--- src/rtl/peg_l2_mii_tx_ser_if.sv ---
// Byte-stream handshake between the L2 MAC frame/FCS stage and the PHY transmit serializer.
// A byte transfers on a ref_clk edge when tx_valid and tx_ready are both high.
interface peg_l2_mii_tx_ser_if;
   logic [7:0] tx_data;
   logic       tx_valid;
   logic       tx_sop;
   logic       tx_eop;
   logic       tx_ready;

   modport master (output tx_data, output tx_valid, output tx_sop, output tx_eop, input tx_ready);
   modport slave  (input tx_data, input tx_valid, input tx_sop, input tx_eop, output tx_ready);
endinterface

--- src/rtl/peg_l2_mii_tx_ser.sv ---
// MAC-side RMII/MII transmit serializer: preamble + SFD insertion, LSB-first byte shifting,
// underrun drop handling and inter-packet gap, at 10 or 100 Mbps on a single symbol clock.
module peg_l2_mii_tx_ser #(
   parameter int PHY_DATA_W     = 2,
   parameter int PREAMBLE_BYTES = 7,
   parameter int IPG_BYTES      = 12,
   parameter int SLOW_DIV       = 10
) (
   input  logic                  ref_clk,
   input  logic                  rst_n,
   input  logic                  speed_100,
   peg_l2_mii_tx_ser_if.slave    mac,
   output logic [PHY_DATA_W-1:0] txd,
   output logic                  tx_en,
   output logic                  tx_busy,
   output logic                  pkt_done,
   output logic                  underrun
);
   localparam int SYMS     = 8 / PHY_DATA_W;
   localparam int PRE_SYMS = PREAMBLE_BYTES * SYMS;
   localparam int IPG_SYMS = IPG_BYTES * SYMS;
   localparam int CNT_W    = 16;
   localparam int DIV_W    = (SLOW_DIV > 1) ? $clog2(SLOW_DIV) : 1;
   localparam logic [7:0] PRE_BYTE = 8'h55;
   localparam logic [7:0] SFD_BYTE = 8'hD5;
   localparam logic [PHY_DATA_W-1:0] PRE_SYM = PRE_BYTE[PHY_DATA_W-1:0];

   typedef enum logic [2:0] {
      ST_IDLE     = 3'd0,
      ST_PREAMBLE = 3'd1,
      ST_SFD      = 3'd2,
      ST_DATA     = 3'd3,
      ST_DROP     = 3'd4,
      ST_IPG      = 3'd5
   } state_e;

   state_e                  state_q, state_d;
   logic [CNT_W-1:0]        cnt_q, cnt_d;
   logic [DIV_W-1:0]        div_q, div_d;
   logic                    speed_q, speed_d;
   logic [7:0]              sh_q, sh_d;
   logic                    eop_q, eop_d;
   logic [PHY_DATA_W-1:0]   txd_q, txd_d;
   logic                    tx_en_q, tx_en_d;
   logic                    busy_q;
   logic                    done_q, done_d;
   logic                    und_q, und_d;
   logic                    speed_eff_s;
   logic                    sym_stb_s;
   logic                    tx_ready_s;
   logic [7:0]              sfd_sh_s;

   // Symbol strobe: in IDLE the live speed input applies so a new frame starts at its own rate.
   always_comb begin
      speed_eff_s = (state_q == ST_IDLE) ? speed_100 : speed_q;
      sym_stb_s   = 1'b1;
      div_d       = '0;
      if (speed_eff_s) begin
         sym_stb_s = 1'b1;
         div_d     = '0;
      end else begin
         sym_stb_s = (div_q == DIV_W'(SLOW_DIV - 1));
         div_d     = sym_stb_s ? '0 : div_q + DIV_W'(1);
      end
   end

   // Transmit FSM next-state, shifter and registered PHY outputs.
   always_comb begin
      state_d    = state_q;
      cnt_d      = cnt_q;
      sh_d       = sh_q;
      eop_d      = eop_q;
      txd_d      = txd_q;
      tx_en_d    = tx_en_q;
      speed_d    = speed_q;
      done_d     = 1'b0;
      und_d      = 1'b0;
      tx_ready_s = 1'b0;
      sfd_sh_s   = SFD_BYTE >> (cnt_q[2:0] * 3'(PHY_DATA_W));
      case (state_q)
         ST_IDLE: begin
            speed_d    = speed_100;
            cnt_d      = '0;
            tx_ready_s = ~mac.tx_sop;
            // The sop byte is not consumed here; it is loaded at the end of the SFD.
            if (mac.tx_valid && mac.tx_sop && sym_stb_s) begin
               txd_d   = PRE_SYM;
               tx_en_d = 1'b1;
               cnt_d   = CNT_W'(1);
               state_d = ST_PREAMBLE;
            end else begin
               state_d = ST_IDLE;
            end
         end
         ST_PREAMBLE: begin
            if (sym_stb_s) begin
               txd_d   = PRE_SYM;
               tx_en_d = 1'b1;
               if (cnt_q == CNT_W'(PRE_SYMS - 1)) begin
                  cnt_d   = '0;
                  state_d = ST_SFD;
               end else begin
                  cnt_d = cnt_q + CNT_W'(1);
               end
            end else begin
               state_d = ST_PREAMBLE;
            end
         end
         ST_SFD: begin
            if (sym_stb_s) begin
               txd_d   = sfd_sh_s[PHY_DATA_W-1:0];
               tx_en_d = 1'b1;
               if (cnt_q == CNT_W'(SYMS - 1)) begin
                  tx_ready_s = 1'b1;
                  sh_d       = mac.tx_data;
                  eop_d      = mac.tx_eop;
                  cnt_d      = '0;
                  state_d    = ST_DATA;
               end else begin
                  cnt_d = cnt_q + CNT_W'(1);
               end
            end else begin
               state_d = ST_SFD;
            end
         end
         ST_DATA: begin
            if (sym_stb_s) begin
               txd_d   = sh_q[PHY_DATA_W-1:0];
               tx_en_d = 1'b1;
               sh_d    = sh_q >> PHY_DATA_W;
               if (cnt_q == CNT_W'(SYMS - 1)) begin
                  cnt_d = '0;
                  if (eop_q) begin
                     done_d  = 1'b1;
                     state_d = ST_IPG;
                  end else if (mac.tx_valid) begin
                     tx_ready_s = 1'b1;
                     sh_d       = mac.tx_data;
                     eop_d      = mac.tx_eop;
                  end else begin
                     // Starved mid-frame: abandon the frame and swallow the rest of it.
                     tx_ready_s = 1'b1;
                     und_d      = 1'b1;
                     state_d    = ST_DROP;
                  end
               end else begin
                  cnt_d = cnt_q + CNT_W'(1);
               end
            end else begin
               state_d = ST_DATA;
            end
         end
         ST_DROP: begin
            tx_ready_s = 1'b1;
            cnt_d      = '0;
            if (sym_stb_s) begin
               txd_d   = '0;
               tx_en_d = 1'b0;
            end else begin
               tx_en_d = tx_en_q;
            end
            if (mac.tx_valid && mac.tx_eop) begin
               state_d = ST_IPG;
            end else begin
               state_d = ST_DROP;
            end
         end
         ST_IPG: begin
            if (sym_stb_s) begin
               txd_d   = '0;
               tx_en_d = 1'b0;
               if (cnt_q == CNT_W'(IPG_SYMS - 1)) begin
                  cnt_d   = '0;
                  state_d = ST_IDLE;
               end else begin
                  cnt_d = cnt_q + CNT_W'(1);
               end
            end else begin
               state_d = ST_IPG;
            end
         end
         default: begin
            state_d = ST_IDLE;
            cnt_d   = '0;
            txd_d   = '0;
            tx_en_d = 1'b0;
         end
      endcase
   end

   // State and output registers with synchronous active-low reset.
   always_ff @(posedge ref_clk) begin
      if (!rst_n) begin
         state_q <= ST_IDLE;
         cnt_q   <= '0;
         div_q   <= '0;
         speed_q <= 1'b0;
         sh_q    <= '0;
         eop_q   <= 1'b0;
         txd_q   <= '0;
         tx_en_q <= 1'b0;
         busy_q  <= 1'b0;
         done_q  <= 1'b0;
         und_q   <= 1'b0;
      end else begin
         state_q <= state_d;
         cnt_q   <= cnt_d;
         div_q   <= div_d;
         speed_q <= speed_d;
         sh_q    <= sh_d;
         eop_q   <= eop_d;
         txd_q   <= txd_d;
         tx_en_q <= tx_en_d;
         busy_q  <= (state_d != ST_IDLE);
         done_q  <= done_d;
         und_q   <= und_d;
      end
   end

   assign mac.tx_ready = tx_ready_s & rst_n;
   assign txd          = txd_q;
   assign tx_en        = tx_en_q;
   assign tx_busy      = busy_q;
   assign pkt_done     = done_q;
   assign underrun     = und_q;
endmodule

--- src/flat_wrapper.sv ---
// flat-port wrapper written by rule: the top's interface ports become plain ports
module peg_l2_mii_tx_ser_flat 
#(
   parameter int PHY_DATA_W     = 2,
   parameter int PREAMBLE_BYTES = 7,
   parameter int IPG_BYTES      = 12,
   parameter int SLOW_DIV       = 10
)
  (ref_clk, rst_n, speed_100, txd, tx_en, tx_busy, pkt_done, underrun, mac_tx_data, mac_tx_valid, mac_tx_sop, mac_tx_eop, mac_tx_ready);
  peg_l2_mii_tx_ser_if mac_i ();
  input  logic ref_clk;
  input  logic rst_n;
  input  logic speed_100;
  output logic [PHY_DATA_W-1:0] txd;
  output logic tx_en;
  output logic tx_busy;
  output logic pkt_done;
  output logic underrun;
  input wire logic [$bits(mac_i.tx_data)-1:0] mac_tx_data;
  input wire logic [$bits(mac_i.tx_valid)-1:0] mac_tx_valid;
  input wire logic [$bits(mac_i.tx_sop)-1:0] mac_tx_sop;
  input wire logic [$bits(mac_i.tx_eop)-1:0] mac_tx_eop;
  output wire logic [$bits(mac_i.tx_ready)-1:0] mac_tx_ready;
  assign mac_i.tx_data = mac_tx_data;
  assign mac_i.tx_valid = mac_tx_valid;
  assign mac_i.tx_sop = mac_tx_sop;
  assign mac_i.tx_eop = mac_tx_eop;
  assign mac_tx_ready = mac_i.tx_ready;
  peg_l2_mii_tx_ser #(.PHY_DATA_W(PHY_DATA_W), .PREAMBLE_BYTES(PREAMBLE_BYTES), .IPG_BYTES(IPG_BYTES), .SLOW_DIV(SLOW_DIV)) u_core (.ref_clk(ref_clk), .rst_n(rst_n), .speed_100(speed_100), .mac(mac_i), .txd(txd), .tx_en(tx_en), .tx_busy(tx_busy), .pkt_done(pkt_done), .underrun(underrun));
endmodule
--- config.mk ---
export PLATFORM = asap7
export DESIGN_NAME = peg_l2_mii_tx_ser_flat
export DESIGN_NICKNAME = d
export VERILOG_FILES = /design/src/rtl/peg_l2_mii_tx_ser_if.sv /design/src/rtl/peg_l2_mii_tx_ser.sv /design/src/flat_wrapper.sv
export SDC_FILE = /design/constraint.sdc
export NUM_CORES = 1
export LEC_CHECK = 0
export ABC_AREA = 1
export BUFFER_PORTS_ARGS = -buffer_cell BUFx3_ASAP7_75t_R
export CAP_MARGIN = 20
export CORE_ASPECT_RATIO = 2
export CORE_MARGIN = 1
export CORE_UTILIZATION = 50
export CORNER = BC
export CTS_CLUSTER_DIAMETER = 5
export DETAILED_ROUTE_END_ITERATION = 16
export GPL_TIMING_DRIVEN = 0
export PLACE_DENSITY = 0.68
export SLEW_MARGIN = 25
export SYNTH_ARGS = -nofsm -noshare
export SYNTH_HDL_FRONTEND = slang
export SYNTH_SLANG_ARGS = --single-unit
--- constraint.sdc ---
# times in ps, capacitances in fF
create_clock -name ref_clk -period 696 [get_ports ref_clk]
set_input_delay 139.2 -clock ref_clk [delete_from_list [all_inputs] [get_ports ref_clk]]
set_output_delay 139.2 -clock ref_clk [all_outputs]
set_load 1 [all_outputs]
## Word-level counts from Yosys, hierarchy flattened

Index checks and enable logic that the tools add are counted.

| word-level totals | value |
|---|---|
| flip-flop bits (word level) | 39 |
| input port bits | 14 |

| operators by class | value |
|---|---|
| add/subtract/negate cells | 2 |
| equal/unequal tests | 19 |
| shift operators | 1 |
| muxes and demuxes | 55 |
| bitwise operators | 6 |
| reduce and logical (&&, ||, !) cells | 17 |

Operators with widths:

| kind | count |
|---|---|
| $mux W16 | 6 |
| $pmux W16 S4 | 1 |
| $mux W8 | 6 |
| $mux W3 | 10 |
| $mux W1 | 21 |
| $ne A2 B1 Y1 const B | 9 |
| $pmux W3 S6 | 1 |
| $add A16 B1 Y16 const B | 1 |
| $eq A16 B2 Y1 const B | 1 |
| $eq A16 B5 Y1 const B | 1 |
| $eq A16 B6 Y1 const B | 1 |
| $pmux W8 S2 | 1 |
| $mux W2 | 5 |
| $pmux W2 S5 | 1 |
| $reduce_and A5 Y1 | 2 |
| $reduce_and A4 Y1 | 2 |
| $shr A8 B3 Y2 const A | 1 |
| $eq A3 B2 Y1 const B | 2 |
| $eq A3 B3 Y1 const B | 2 |
| $reduce_and A3 Y1 | 2 |
| $reduce_or A3 Y1 | 2 |
| $not A1 Y1 | 5 |
| $reduce_or A5 Y1 | 1 |
| $add A4 B1 Y4 const B | 1 |
| other kinds (12) | 15 |

## Logic depth before layout (Yosys ltp)

Gate-level depths: netlist (run 1).

| depth | value |
|---|---|
| depth in word-level cells | 7 |
| gate-level depth with buffers | 11 |
| mapped depth without buffers | 10 |

## Least setup slack after synthesis (run 1)

No wires, ideal clock.

| timing path | value |
|---|---|
| kind | input to output |
| from | input speed_100 |
| to | output mac_tx_ready |
| data arrival time | 236.6 ps |
| slack | 320.2 ps |
| stages | 7 |
| buffers on the path | 0 |
| cells stage by stage | NOR3x1 -> OAI21x1 -> NAND2x1 -> NOR2x1 -> INVx1 -> AO21x1 -> AOI21x1 |

| between the ends | value |
|---|---|
| cells in the longest elaborated chain, start to end | 5 |

Ends and longest elaborated chain:

| element | line | RTL |
|---|---|---|
| from (decl) | flat_wrapper.sv:13 | `input logic speed_100;` |
| $mux W1 (*) | peg_l2_mii_tx_ser.sv:55 | `speed_eff_s = (state_q == ST_IDLE) ? speed_100 : speed_q;` |
| $mux W1 (*) | peg_l2_mii_tx_ser.sv:58 | `if (speed_eff_s) begin` |
| $mux W1 (on tied branches) | peg_l2_mii_tx_ser.sv:127, peg_l2_mii_tx_ser.sv:110 |  |
| $pmux W1 S4 (*) | peg_l2_mii_tx_ser.sv:80 | `case (state_q)` |
| $and A1 B1 Y1 (*) | peg_l2_mii_tx_ser.sv:220 | `assign mac.tx_ready = tx_ready_s & rst_n;` |
| to (decl) | flat_wrapper.sv:23 | `output wire logic [$bits(mac_i.tx_ready)-1:0] mac_tx_ready;` |

Mark *: on every way between the ends. The rest lies on a longest branch, timed or not.

## Worst setup path in the final report (run 1)

Ends and elaborated chain as after synthesis.

==> summary.md, run 1 <==
| Metric | Value |
|---|---|
| Peak supply drop | `0.00133 V` |
| Largest cells by area after synthesis | `DFFHQNx1, NAND2x1, NOR2x1` |
| Worst rel slew slack | `0.767` |
| Vias in the first global route | `2464` |
| I/O Pins | `21` |
| CTS tree | `built` |
| Warnings, synthesis | `1` |
| Reg2reg setup slack | `437 ps` |
| FMAX | `2420 MHz` |
| Setup total negative slack | `0 ps` |
| Critical Path RT | `557 ps` |
| Count leader, synth | `INVx1` |
| Post-CTS Setup Inserts | `0` |
| Finish-stage setup viols | `0` |
| Deepest clock path buffer count | `2` |
| CP bufs+invs | `3` |
| Initial DRC count | `13` |
| Crit end category | `primary output` |
| Worst-Margin Slew | `74.6 ps` |
| HP Class | `flop to flop` |
| Tmin final | `414 ps` |
| Chip height | `14.4 um` |
| Avg WL per Cell | `1.47 um` |
| Cts-stage hold buffer count | `0` |
| Post-CTS Resized | `0` |
| Fraction of layout cells with a size suffix above 1 | `0.249` |
| Detailed Place HPWL | `541 um` |
| Fill cells | `449` |
| Die X | `8.19 um` |
| Max-slew violation count | `0` |
| DIE AREA | `118 um2` |
| Sink Count | `39` |
| Hold Fails Final Rpt | `0` |
| Drt drc | `0` |
| Worst path cell trace | `BUFx3, NOR3x1, OAI21x1, NAND2x1, NOR2x1, INVx1, AO21x1, AOI21x1, BUFx3` |
| Top cell family by delay on the critical path | `compound AO/OA/AOI/OAI gates` |
| Largest net degree at the start of global routing | `14` |
| Synth top area share | `0.297` |
| Setup Skew | `2.79 ps` |
| Hold path endpoint | `u_core.sh_q[4]` |
| Synth cell count leaders | `INVx1, NAND2x1, DFFHQNx1, NOR2x1, AOI21x1` |
| Avg Synthesized Cell Area | `0.120 um2` |
| Unrepaired setup endpoints after global routing | `false` |
| Area grow syn2layout | `13.8%` |
| Overall Global Routing Usage | `0.0734` |
| PwrDens | `3930 nW/um2` |
| Worst skew pair latency | `43 ps` |
| Number of buffers created by CTS | `5` |
| H-tree depth | `2` |
| Critical path fanouts, max | `6` |
| CTS root buffer | `BUFx4` |
| Nets | `359` |
| Vias after detailed routing | `2374` |
| Post-synthesis sequential area ratio | `0.297` |
| Placeable core area | `74.8 um2` |
| Via density | `5.44` |
| Leak Pwr | `0.0270 uW` |
| Cell with the most instances on the worst path | `BUFx3` |
| Worst setup margin | `282 ps` |
| Hold_sp | `u_core.sh_q[4]` |
| Initial core utilization | `0.512` |
| Post-Syn Instances | `318` |
| Dpl ws | `282 ps` |
| Post-Syn Nets | `332` |
| Worst Setup Start Kind | `input port` |
| Primary FF master, synth | `DFFHQNx1` |
| Mapped Area | `38.3 um2` |
| Maxcap violations | `0` |
| Routed WL | `642 um` |
| Status | `finished clean` |
| Site Rows | `45` |
| First-pass iteration count of the detailed router | `5` |
| Synth area leader | `DFFHQNx1` |
| Antenna viol nets, final | `0` |
| Min-Delay Path Depth | `2` |
| IO Port Bufs | `20` |
| N_diodes | `0` |
| Crit path max-delay cell type | `OAI21x1` |
| CP arrival | `275 ps` |
| Worst R2R Start | `u_core.cnt_q[0]` |
| Clock transition at path regs | `18 ps` |
| Grt ovf | `0` |
| Critical Path Max Stage Delay | `29 ps` |
| First-pass GRT wire length | `1.09 mm` |
| Critical path class | `input port to primary output` |
| Reg2reg path depth | `11` |
| Period utilisation layout | `0.595` |
| Yosys reg bits | `39` |
| Synth cell types | `31` |
| Routability congestion estimate | `0.505` |
| Asr flop ratio synth | `0` |
| CP Launch Point | `speed_100` |
| Reg2reg end | `u_core.cnt_q[10]` |
-- worst register-to-register path, stage delays in order (launching register included) --
cell and delay, ps:
DFFHQNx1 50, NOR2x1 27, INVx1 14, NOR2x1 13, NAND2x1 15, NOR2x1 21, NOR2x1 14, NOR2x1 13
NAND2x2 16, OAI21x1 25, BUFx12f 26, NOR3x2 18
-- worst max path at each step --
stage	to	slack, ps	cells past startpoint
detailed placement	mac_tx_ready	282	9
finish	mac_tx_ready	282	9
global placement	mac_tx_ready	282	9
global route	mac_tx_ready	277	9
CTS	mac_tx_ready	282	9
floorplan	mac_tx_ready	320	7
-- state kept, by name, summed over array words and instances (netlist names) --
name and count:
u_core.pkt_done 1, u_core.cnt_q 16, u_core.eop_q 1, u_core.div_q 4
u_core.tx_en 1, u_core.tx_busy 1, u_core.speed_q 1, u_core.underrun 1
u_core.state_q 3, u_core.sh_q 8, u_core.txd 2
-- placed cells by master, fill, tap and decap left out, drive strengths merged --
| master | Yosys | final |
|---|---|---|
| INV | 51 | 53 |
| AOI21 | 23 | 23 |
| NOR3 | 7 | 7 |
| AND4 | 1 | 1 |
| OR3 | 1 | 1 |
| BUF | 8 | 34 |
| NAND2 | 50 | 50 |
| AO32 | 1 | 1 |
| AND5 | 1 | 1 |
| OR2 | 2 | 2 |
| AO21 | 18 | 18 |
| XNOR2 | 1 | 1 |
| XOR2 | 6 | 6 |
| DFFHQN | 39 | 39 |
| OAI21 | 11 | 11 |
| OR4 | 1 | 1 |
| NAND3 | 12 | 12 |
| AND2 | 11 | 11 |
| OA21 | 11 | 11 |
| NOR2 | 47 | 47 |
| AND3 | 16 | 16 |
-- cell families after synthesis --
| family | share of synthesized area |
|---|---|
| xor gates and xnor gates | 0.0293 |
| and+or+nand+nor | 0.410 |
| AOI/OAI and AO/OA | 0.177 |
| DFF | 0.297 |
| buffers and inverters | 0.0868 |
-- power breakdown --
group          leakage [uW]  switching, uW  total [uW]  internal (uW)
sequential          0.00641           1.12        87.3           86.2
clock              0.000739           31.3        60.2           28.9
combinational        0.0198           14.2        23.7           9.53
-- metrics by stage --
step            util  hold WS (ps)  total power [uW]  instances  cell area [um2]
2_1_floorplan      -          43.4               108        318             38.3
3_3_place_gp   0.570          44.5               114        428             42.7
3_5_place_dp   0.570          44.6               114        428             42.7
4_1_cts        0.583          45.0               173        436             43.6
5_1_grt        0.583          47.5               176        436             43.6
6_report       0.583          44.8               171        436             43.6
-- final cells by class --
cell class | instances | area (um2) | share of cell area
Buffer | 8 | 0.962 | 0.0221
Clock buffer | 6 | 0.744 | 0.0171
Clock inverter | 2 | 0.175 | 0.00401
Inverter | 51 | 2.36 | 0.0542
Multi-Input combinational cell | 220 | 23.6 | 0.541
Sequential cell | 39 | 11.4 | 0.261
Tap cell | 90 | 2.62 | 0.0602
Timing Repair Buffer | 20 | 1.75 | 0.0401
-- routing by layer --
metal / GRT usage / wire length, um
M2: 0.125 / 209
M3: 0.183 / 390
M4: 0.0173 / 22
M5: 0.0246 / 20
M6: 0 / 0
M7: 0 / 0
Power figures use the tool's default switching activity.
==> inputs of run 2 (changes only) <==
--- a/config.mk
+++ b/config.mk
@@ -5,7 +5,7 @@
 export SDC_FILE = /design/constraint.sdc
 export NUM_CORES = 1
 export LEC_CHECK = 0
-export ABC_AREA = 1
+export ABC_AREA = 0
 export BUFFER_PORTS_ARGS = -buffer_cell BUFx3_ASAP7_75t_R
 export CAP_MARGIN = 20
 export CORE_ASPECT_RATIO = 2
==> constraint.sdc (replaced) <==
# times in ps, capacitances in fF
create_clock -name ref_clk -period 400 [get_ports ref_clk]
set_input_delay 80 -clock ref_clk [delete_from_list [all_inputs] [get_ports ref_clk]]
set_output_delay 80 -clock ref_clk [all_outputs]
set_load 1 [all_outputs]
==> summary.md, run 2 <==
| Metric | Value |
|---|---|
| Status | `finished clean` |
| Multi-input logic area | `18.5 um2 (-22%)` |
| Overall Global Routing Usage | `0.0753 (+0.00189)` |
| Clock power share | `0.336 (-0.016)` |
| Avg WL per Cell | `1.69 um (+15%)` |
| Largest net degree at the start of global routing | `12 (-2)` |
| Synth cell types | `29 (-6.5%)` |
| Setup Skew | `2.54 ps (-0.249 ps)` |
| Avg Synthesized Cell Area | `0.129 um2 (+6.9%)` |
| Initial core utilization | `0.514 (+0.00171)` |
| Mapped Area | `31.9 um2 (-17%)` |
| Post-CTS Setup Inserts | `0 (unchanged)` |
| Post-synthesis sequential area ratio | `0.356 (+0.0591)` |
| Int Pwr | `229 uW (+84%)` |
| CTS root buffer | `BUFx4` |
| Max FFs per register | `16 (unchanged)` |
| Combinational fraction of design power | `0.156 (+0.018)` |
| Grt ovf | `0 (unchanged)` |
| Site Rows | `41 (-8.9%)` |
| Synth cell count leaders | `DFFHQNx1, NAND2x1, AND3x1` |
| CP arrival | `267 ps (-8 ps)` |
| P_sw | `77.8 uW (+67%)` |
| Via density | `6.39 (+17%)` |
| Chip height | `13.3 um (-7.5%)` |
| Largest cells by area after synthesis | `DFFHQNx1, NAND2x1, AND3x1` |
| Number of buffers created by CTS | `5 (unchanged)` |
| Fill cells | `373 (-17%)` |
| Drt drc | `0 (unchanged)` |
| Worst rel slew slack | `0.839 (+0.0720)` |
| Critical Path RT | `320 ps (-237 ps)` |
| Worst Hold Slack | `39.9 ps (-4.89 ps)` |
| FMAX | `2890 MHz` |
| Area grow syn2layout | `15.5%` |
| Post-Syn Nets | `262 (-21%)` |
| Routed WL | `605 um (-5.8%)` |
| Most common cell after layout, fill and taps aside | `DFFHQNx1` |
| M2 WL | `195 um (-6.7%)` |
| Hold path endpoint | `u_core.sh_q[3]` |
| HP Class | `flop to flop` |
| M4 wire len | `23 um (+4.5%)` |
| Post-CTS Resized | `0 (unchanged)` |
| Deepest clock path buffer count | `2 (unchanged)` |
| Largest regs | `u_core.cnt_q: 16 flops, u_core.sh_q: 8 flops, u_core.div_q: 4 flops` |
| Hold_sp | `u_core.sh_q[3]` |
| Max-slew violation count | `0 (unchanged)` |
| Initial DRC count | `48 (+35)` |
| N_diodes | `0 (unchanged)` |
| Peak supply drop | `0.00484 V (+260%)` |
| Sink Count | `39 (unchanged)` |
| Yosys reg bits | `39 (unchanged)` |
| Worst skew pair latency | `43 ps (about the same)` |
| H-tree depth | `2 (unchanged)` |
| Top layer used by detailed routing | `M5` |
| Fraction of layout cells with a size suffix above 1 | `0.360 (+0.111)` |
| Hold Fails Final Rpt | `0 (unchanged)` |
| Count leader, synth | `DFFHQNx1` |
| IO Port Bufs | `19 (-5.0%)` |
| Tmin final | `347 ps` |
| Switching Share | `0.253 (-0.0187)` |
| Die X | `7.65 um (-6.6%)` |
| Period utilisation layout | `0.866` |
| Asr flop ratio synth | `0 (unchanged)` |
| Warnings, synthesis | `1 (unchanged)` |
| Commonest non-fill, non-tap cells in the layout | `DFFHQNx1, NAND2x1, BUFx3, AND3x1, INVx1` |
| Cts-stage hold buffer count | `0 (unchanged)` |
| Detailed Place HPWL | `471 um (-13%)` |
| Reg2reg setup slack | `158 ps (-280 ps)` |
| Primary FF master, synth | `DFFHQNx1` |
| WL M3 | `363 um (-6.9%)` |
| Clock transition at path regs | `17 ps (about the same)` |
| Worst-Margin Slew | `51.6 ps (-23.0 ps)` |
| Vias in the first global route | `2208 (-10%)` |
| Finish-stage setup viols | `0 (unchanged)` |
| Synth top area share | `0.356 (+0.0591)` |
| Leak Pwr | `0.0234 uW (-13%)` |
| Placeable core area | `62.2 um2 (-17%)` |
| Nets | `288 (-20%)` |
| Reg2reg path depth | `8 (-3)` |
| Part of the power in registers | `0.508 (-0.002)` |
| Top reg by flops | `u_core.cnt_q` |
| Crit end category | `primary output` |
| I/O Pins | `21 (unchanged)` |
| CTS tree | `built` |
| Worst Setup Start Kind | `flop` |
| Critical path fanouts, max | `10 (+4)` |
| Worst R2R Start | `u_core.div_q[1]` |
| Reg2reg end | `u_core.cnt_q[9]` |
| Unrepaired setup endpoints after global routing | `false` |
| First-pass GRT wire length | `975 um (-11%)` |
| Maxcap violations | `0 (unchanged)` |
| First-pass iteration count of the detailed router | `2 (-3)` |
| Post-Syn Instances | `248 (-22%)` |
| DIE AREA | `102 um2 (-14%)` |
| Routability congestion estimate | `0.524 (+3.7%)` |
| Min-Delay Path Depth | `1 (-1)` |
| Synth area leader | `DFFHQNx1` |
| Seq. cell area | `11.4 um2 (unchanged)` |
| Critical path class | `flop to primary output` |
| Setup total negative slack | `0 ps (unchanged)` |
| Antenna viol nets, final | `0 (unchanged)` |
| Vias after detailed routing | `2280 (-4.0%)` |
| PwrDens | `8320 nW/um2 (+110%)` |
## run 2: cell types whose count changed in the layout (fill, tap and decap cells not counted), moves of 9 or more
cell / before / now
AOI21x1: 23 / 7
NAND3x1: 12 / 1
OR4x1: 1 / 12
NAND2x1: 45 / 24
BUFx2: 4 / 13
AO21x1: 18 / 8
NOR2x1: 39 / 5
INVx1: 48 / 19
OA211x2: 0 / 11
AND4x1: 1 / 12
OR3x1: 1 / 10
## run 2: area by class of cell
class | count | area share
plain buffers | 15 | 0.0344
clock buffers | 8 | 0.0241
inverters | 19 | 0.0225
multi-input cells | 175 | 0.501
flip-flops and latches | 39 | 0.308
well taps | 82 | 0.0648
repair buffers | 19 | 0.0451
## run 2: worst max path at each step
stage,end,startpoint,depth (start not counted)
after CTS,mac_tx_ready,u_core.state_q[1],9
after floorplan,mac_tx_ready,speed_100,7
after global placement,mac_tx_ready,speed_100,9
after global routing,mac_tx_ready,u_core.state_q[1],9
final,mac_tx_ready,u_core.state_q[1],9
after detailed placement,mac_tx_ready,speed_100,9
## run 2: power groups by stage
stage	clock network [uW]	logic [uW]	registers, uW
after global placement	0	47.9	161
after global routing	107	50.0	156
after detailed placement	0	48.0	161
after CTS	104	48.1	156
after floorplan	0	36.6	161
final	103	48.0	156
## run 2: critical path: stages, from the launching register on
cell and delay [ps]:
DFFHQNx1 37, BUFx2 24, NAND2x1 15, OA22x2 22, BUFx2 24, NAND2x1 17
AND4x1 36, OA21x2 20, OA21x2 15, BUFx3 12
## run 2: stage by stage
stage               area [um2]  total power, uW   util  cells  setup WS [ps]
floorplan                 31.9              198      -    248            116
global placement          36.0              209  0.579    349           82.1
detailed placement        36.0              209  0.579    349           81.5
CTS                       36.9              308  0.593    357           54.4
global route              36.9              313  0.593    357           45.5
finish                    36.9              307  0.593    357           53.5
## run 2: routing by layer
| layer | global-route usage | up-vias |
|---|---|---|
| M1 | - | 941 |
| M6 | 0 | 0 |
| M4 | 0.0179 | 23 |
| M2 | 0.122 | 1245 |
| M5 | 0.0315 | 0 |
| M3 | 0.186 | 71 |
| M7 | 0 | - |
## run 2: kinds of logic after synthesis
| family | share of synthesized area |
|---|---|
| compound gates | 0.215 |
| xor+xnor | 0.0251 |
| buf+inv | 0.0658 |
| flops | 0.356 |
| simple gates | 0.338 |
==> inputs of run 3 (changes only) <==
--- a/config.mk
+++ b/config.mk
@@ -15,7 +15,7 @@
 export CTS_CLUSTER_DIAMETER = 5
 export DETAILED_ROUTE_END_ITERATION = 16
 export GPL_TIMING_DRIVEN = 0
-export PLACE_DENSITY = 0.68
+export PLACE_DENSITY = 0.71
 export SLEW_MARGIN = 25
 export SYNTH_ARGS = -nofsm -noshare
 export SYNTH_HDL_FRONTEND = slang
==> constraint.sdc (replaced) <==
# times in ps, capacitances in fF
create_clock -name ref_clk -period 290 [get_ports ref_clk]
set_input_delay 58 -clock ref_clk [delete_from_list [all_inputs] [get_ports ref_clk]]
set_output_delay 58 -clock ref_clk [all_outputs]
set_load 1 [all_outputs]
==> summary.md, run 3 (synthesis results as in run 2) <==
| Metric | Value |
|---|---|
| Status | `finished clean` |
| Fin util | `0.601 (+0.00774)` |
| Unrepaired setup endpoints after global routing | `false` |
| Setup Skew | `2.71 ps (+0.170 ps)` |
| Max FFs per register | `16 (unchanged)` |
| Critical Path Sink | `mac_tx_ready` |
| Critical path class | `flop to primary output` |
| Worst R2R Start | `u_core.cnt_q[13]` |
| HP Class | `input port to flop` |
| Worst rel slew slack | `0.844 (+0.00477)` |
| Deepest clock path buffer count | `2 (unchanged)` |
| Routability congestion estimate | `0.545 (+4.1%)` |
| Critical Path RT | `232 ps (-88 ps)` |
| Leak Pwr | `0.0242 uW (+3.5%)` |
| Critical Path Max Stage Delay | `41 ps (+4 ps)` |
| Peak supply drop | `0.00606 V (+25%)` |
| N_diodes | `0 (unchanged)` |
| Routed WL | `614 um (+1.5%)` |
| IO Port Bufs | `19 (unchanged)` |
| DIE AREA | `102 um2 (unchanged)` |
| Multi-input logic area | `18.5 um2 (+0.39%)` |
| FMAX | `3530 MHz` |
| Largest net degree at the start of global routing | `12 (unchanged)` |
| Clock transition at path regs | `17 ps (about the same)` |
| Reg2reg end | `u_core.sh_q[6]` |
| Initial DRC count | `42 (-13%)` |
| Overall Global Routing Usage | `0.0770 (+0.00174)` |
| Worst-Margin Slew | `50.0 ps (-1.53 ps)` |
| Period utilisation layout | `0.976` |
| Worst Hold Slack | `38.1 ps (-1.73 ps)` |
| CTS tree | `built` |
| Die X | `7.65 um (unchanged)` |
| Finish-stage setup viols | `0 (unchanged)` |
| Critical path fanouts, max | `10 (unchanged)` |
| Chip height | `13.3 um (unchanged)` |
| Most common cell after layout, fill and taps aside | `DFFHQNx1` |
| Reg2reg setup slack | `52 ps (-106 ps)` |
| Detailed Place HPWL | `477 um (+1.2%)` |
| H-tree depth | `2 (unchanged)` |
| Fraction of layout cells with a size suffix above 1 | `0.381 (+0.0213)` |
| Worst path cell trace | `INVx1, OR4x1, BUFx3, NAND2x2, AND4x2, OA21x2, OA21x2, BUFx3` |
| Total Power | `422 uW (+37%)` |
| Maxcap violations | `0 (unchanged)` |
| I/O Pins | `21 (unchanged)` |
| Min-Delay Path Depth | `3 (+2)` |
| Initial core utilization | `0.514 (unchanged)` |
| Hold Fails Final Rpt | `0 (unchanged)` |
| Via density | `6.25 (-2.2%)` |
| Worst Setup Start Kind | `flop` |
| Worst skew pair latency | `42 ps (about the same)` |
| Nets | `292 (+1.4%)` |
| Avg WL per Cell | `1.71 um (+0.64%)` |
| Number of buffers created by CTS | `5 (unchanged)` |
| Crit end category | `primary output` |
| First-pass iteration count of the detailed router | `2 (unchanged)` |
| CTS root buffer | `BUFx4` |
| CP Launch Point | `u_core.div_q[1]` |
| First-pass GRT wire length | `1.00 mm (+2.7%)` |
| PwrDens | `11300 nW/um2 (+36%)` |
| Top reg by flops | `u_core.cnt_q` |
| Fill cells | `348 (-6.7%)` |
| Site Rows | `41 (unchanged)` |
| Grt ovf | `0 (unchanged)` |
| Max-slew violation count | `0 (unchanged)` |
| Crit path max-delay cell type | `DFFHQNx1` |
| CP arrival | `225 ps (-42 ps)` |
| Tmin final | `283 ps` |
| Area grow syn2layout | `17.0%` |
| Seq. cell area | `11.4 um2 (+0.13%)` |
| Reg2reg path depth | `7 (-1)` |
| Sink Count | `39 (unchanged)` |
| Placeable core area | `62.2 um2 (unchanged)` |
| Drt drc | `0 (unchanged)` |
| Vias after detailed routing | `2249 (-1.4%)` |
| Commonest non-fill, non-tap cells in the layout | `DFFHQNx1, BUFx3, NAND2x1, AND3x1, INVx1` |
| Setup total negative slack | `0 ps (unchanged)` |
| Vias in the first global route | `2233 (+1.1%)` |
| Antenna viol nets, final | `0 (unchanged)` |
| Largest regs | `u_core.cnt_q: 16 flops, u_core.sh_q: 8 flops, u_core.div_q: 4 flops` |
==> run 3: worst min-delay path by stage <==
stage                   startpoint         endpoint
global route        mac_tx_data[7]   u_core.sh_q[7]
finish              mac_tx_data[7]   u_core.sh_q[7]
CTS                   mac_tx_valid  u_core.underrun
floorplan           u_core.sh_q[2]   u_core.sh_q[2]
detailed placement  u_core.sh_q[3]   u_core.sh_q[3]
global placement    u_core.sh_q[3]   u_core.sh_q[3]
==> run 3: stage by stage <==
step                      worst slack (ps)  cell area [um2]  std cells
after floorplan                       41.9             31.9        248
final                                 6.98             37.4        360
after detailed placement              12.2             36.0        349
after global placement                13.6             36.0        349
after CTS                             4.68             37.3        360
after global routing                  1.43             37.4        360
==> run 3: repair_timing <==
item,CTS,global route
setup buffers,5,0
setup endpoints to repair,1,1
pin swaps,2,0
hold buffers,0,0
resized for setup,5,2
==> run 3: where the power goes <==
group	switching [uW]	total, uW	internal [uW]	leakage (uW)
combinational	35.7	69.5	33.8	0.0171
clock	65.1	138	72.8	0.000696
sequential	3.73	214	211	0.00645
total	105	422	317	0.0242
==> run 3: final cells by class <==
| type | instances | area share |
|---|---|---|
| buffer | 14 | 0.0332 |
| clock buffer | 7 | 0.0230 |
| inverter | 19 | 0.0226 |
| multi-input combinational | 175 | 0.496 |
| sequential | 39 | 0.305 |
| tap | 82 | 0.0640 |
| timing repair buffer | 24 | 0.0562 |
==> run 3: routing by layer <==
layer | wire [um] | vias up | track usage
M1 | - | 948 | -
M2 | 195 | 1217 | 0.127
M3 | 383 | 67 | 0.194
M4 | 20 | 17 | 0.0171
M5 | 14 | 0 | 0.0260
M6 | 0 | 0 | 0
M7 | 0 | - | 0
==> run 3: critical path, delay by kind of cell, from the launching register on <==
kind	cells	cell delay [ps]
and+or+nand+nor	3	68
DFF	1	41
buffers and inverters	3	40
AOI/OAI and AO/OA	2	31
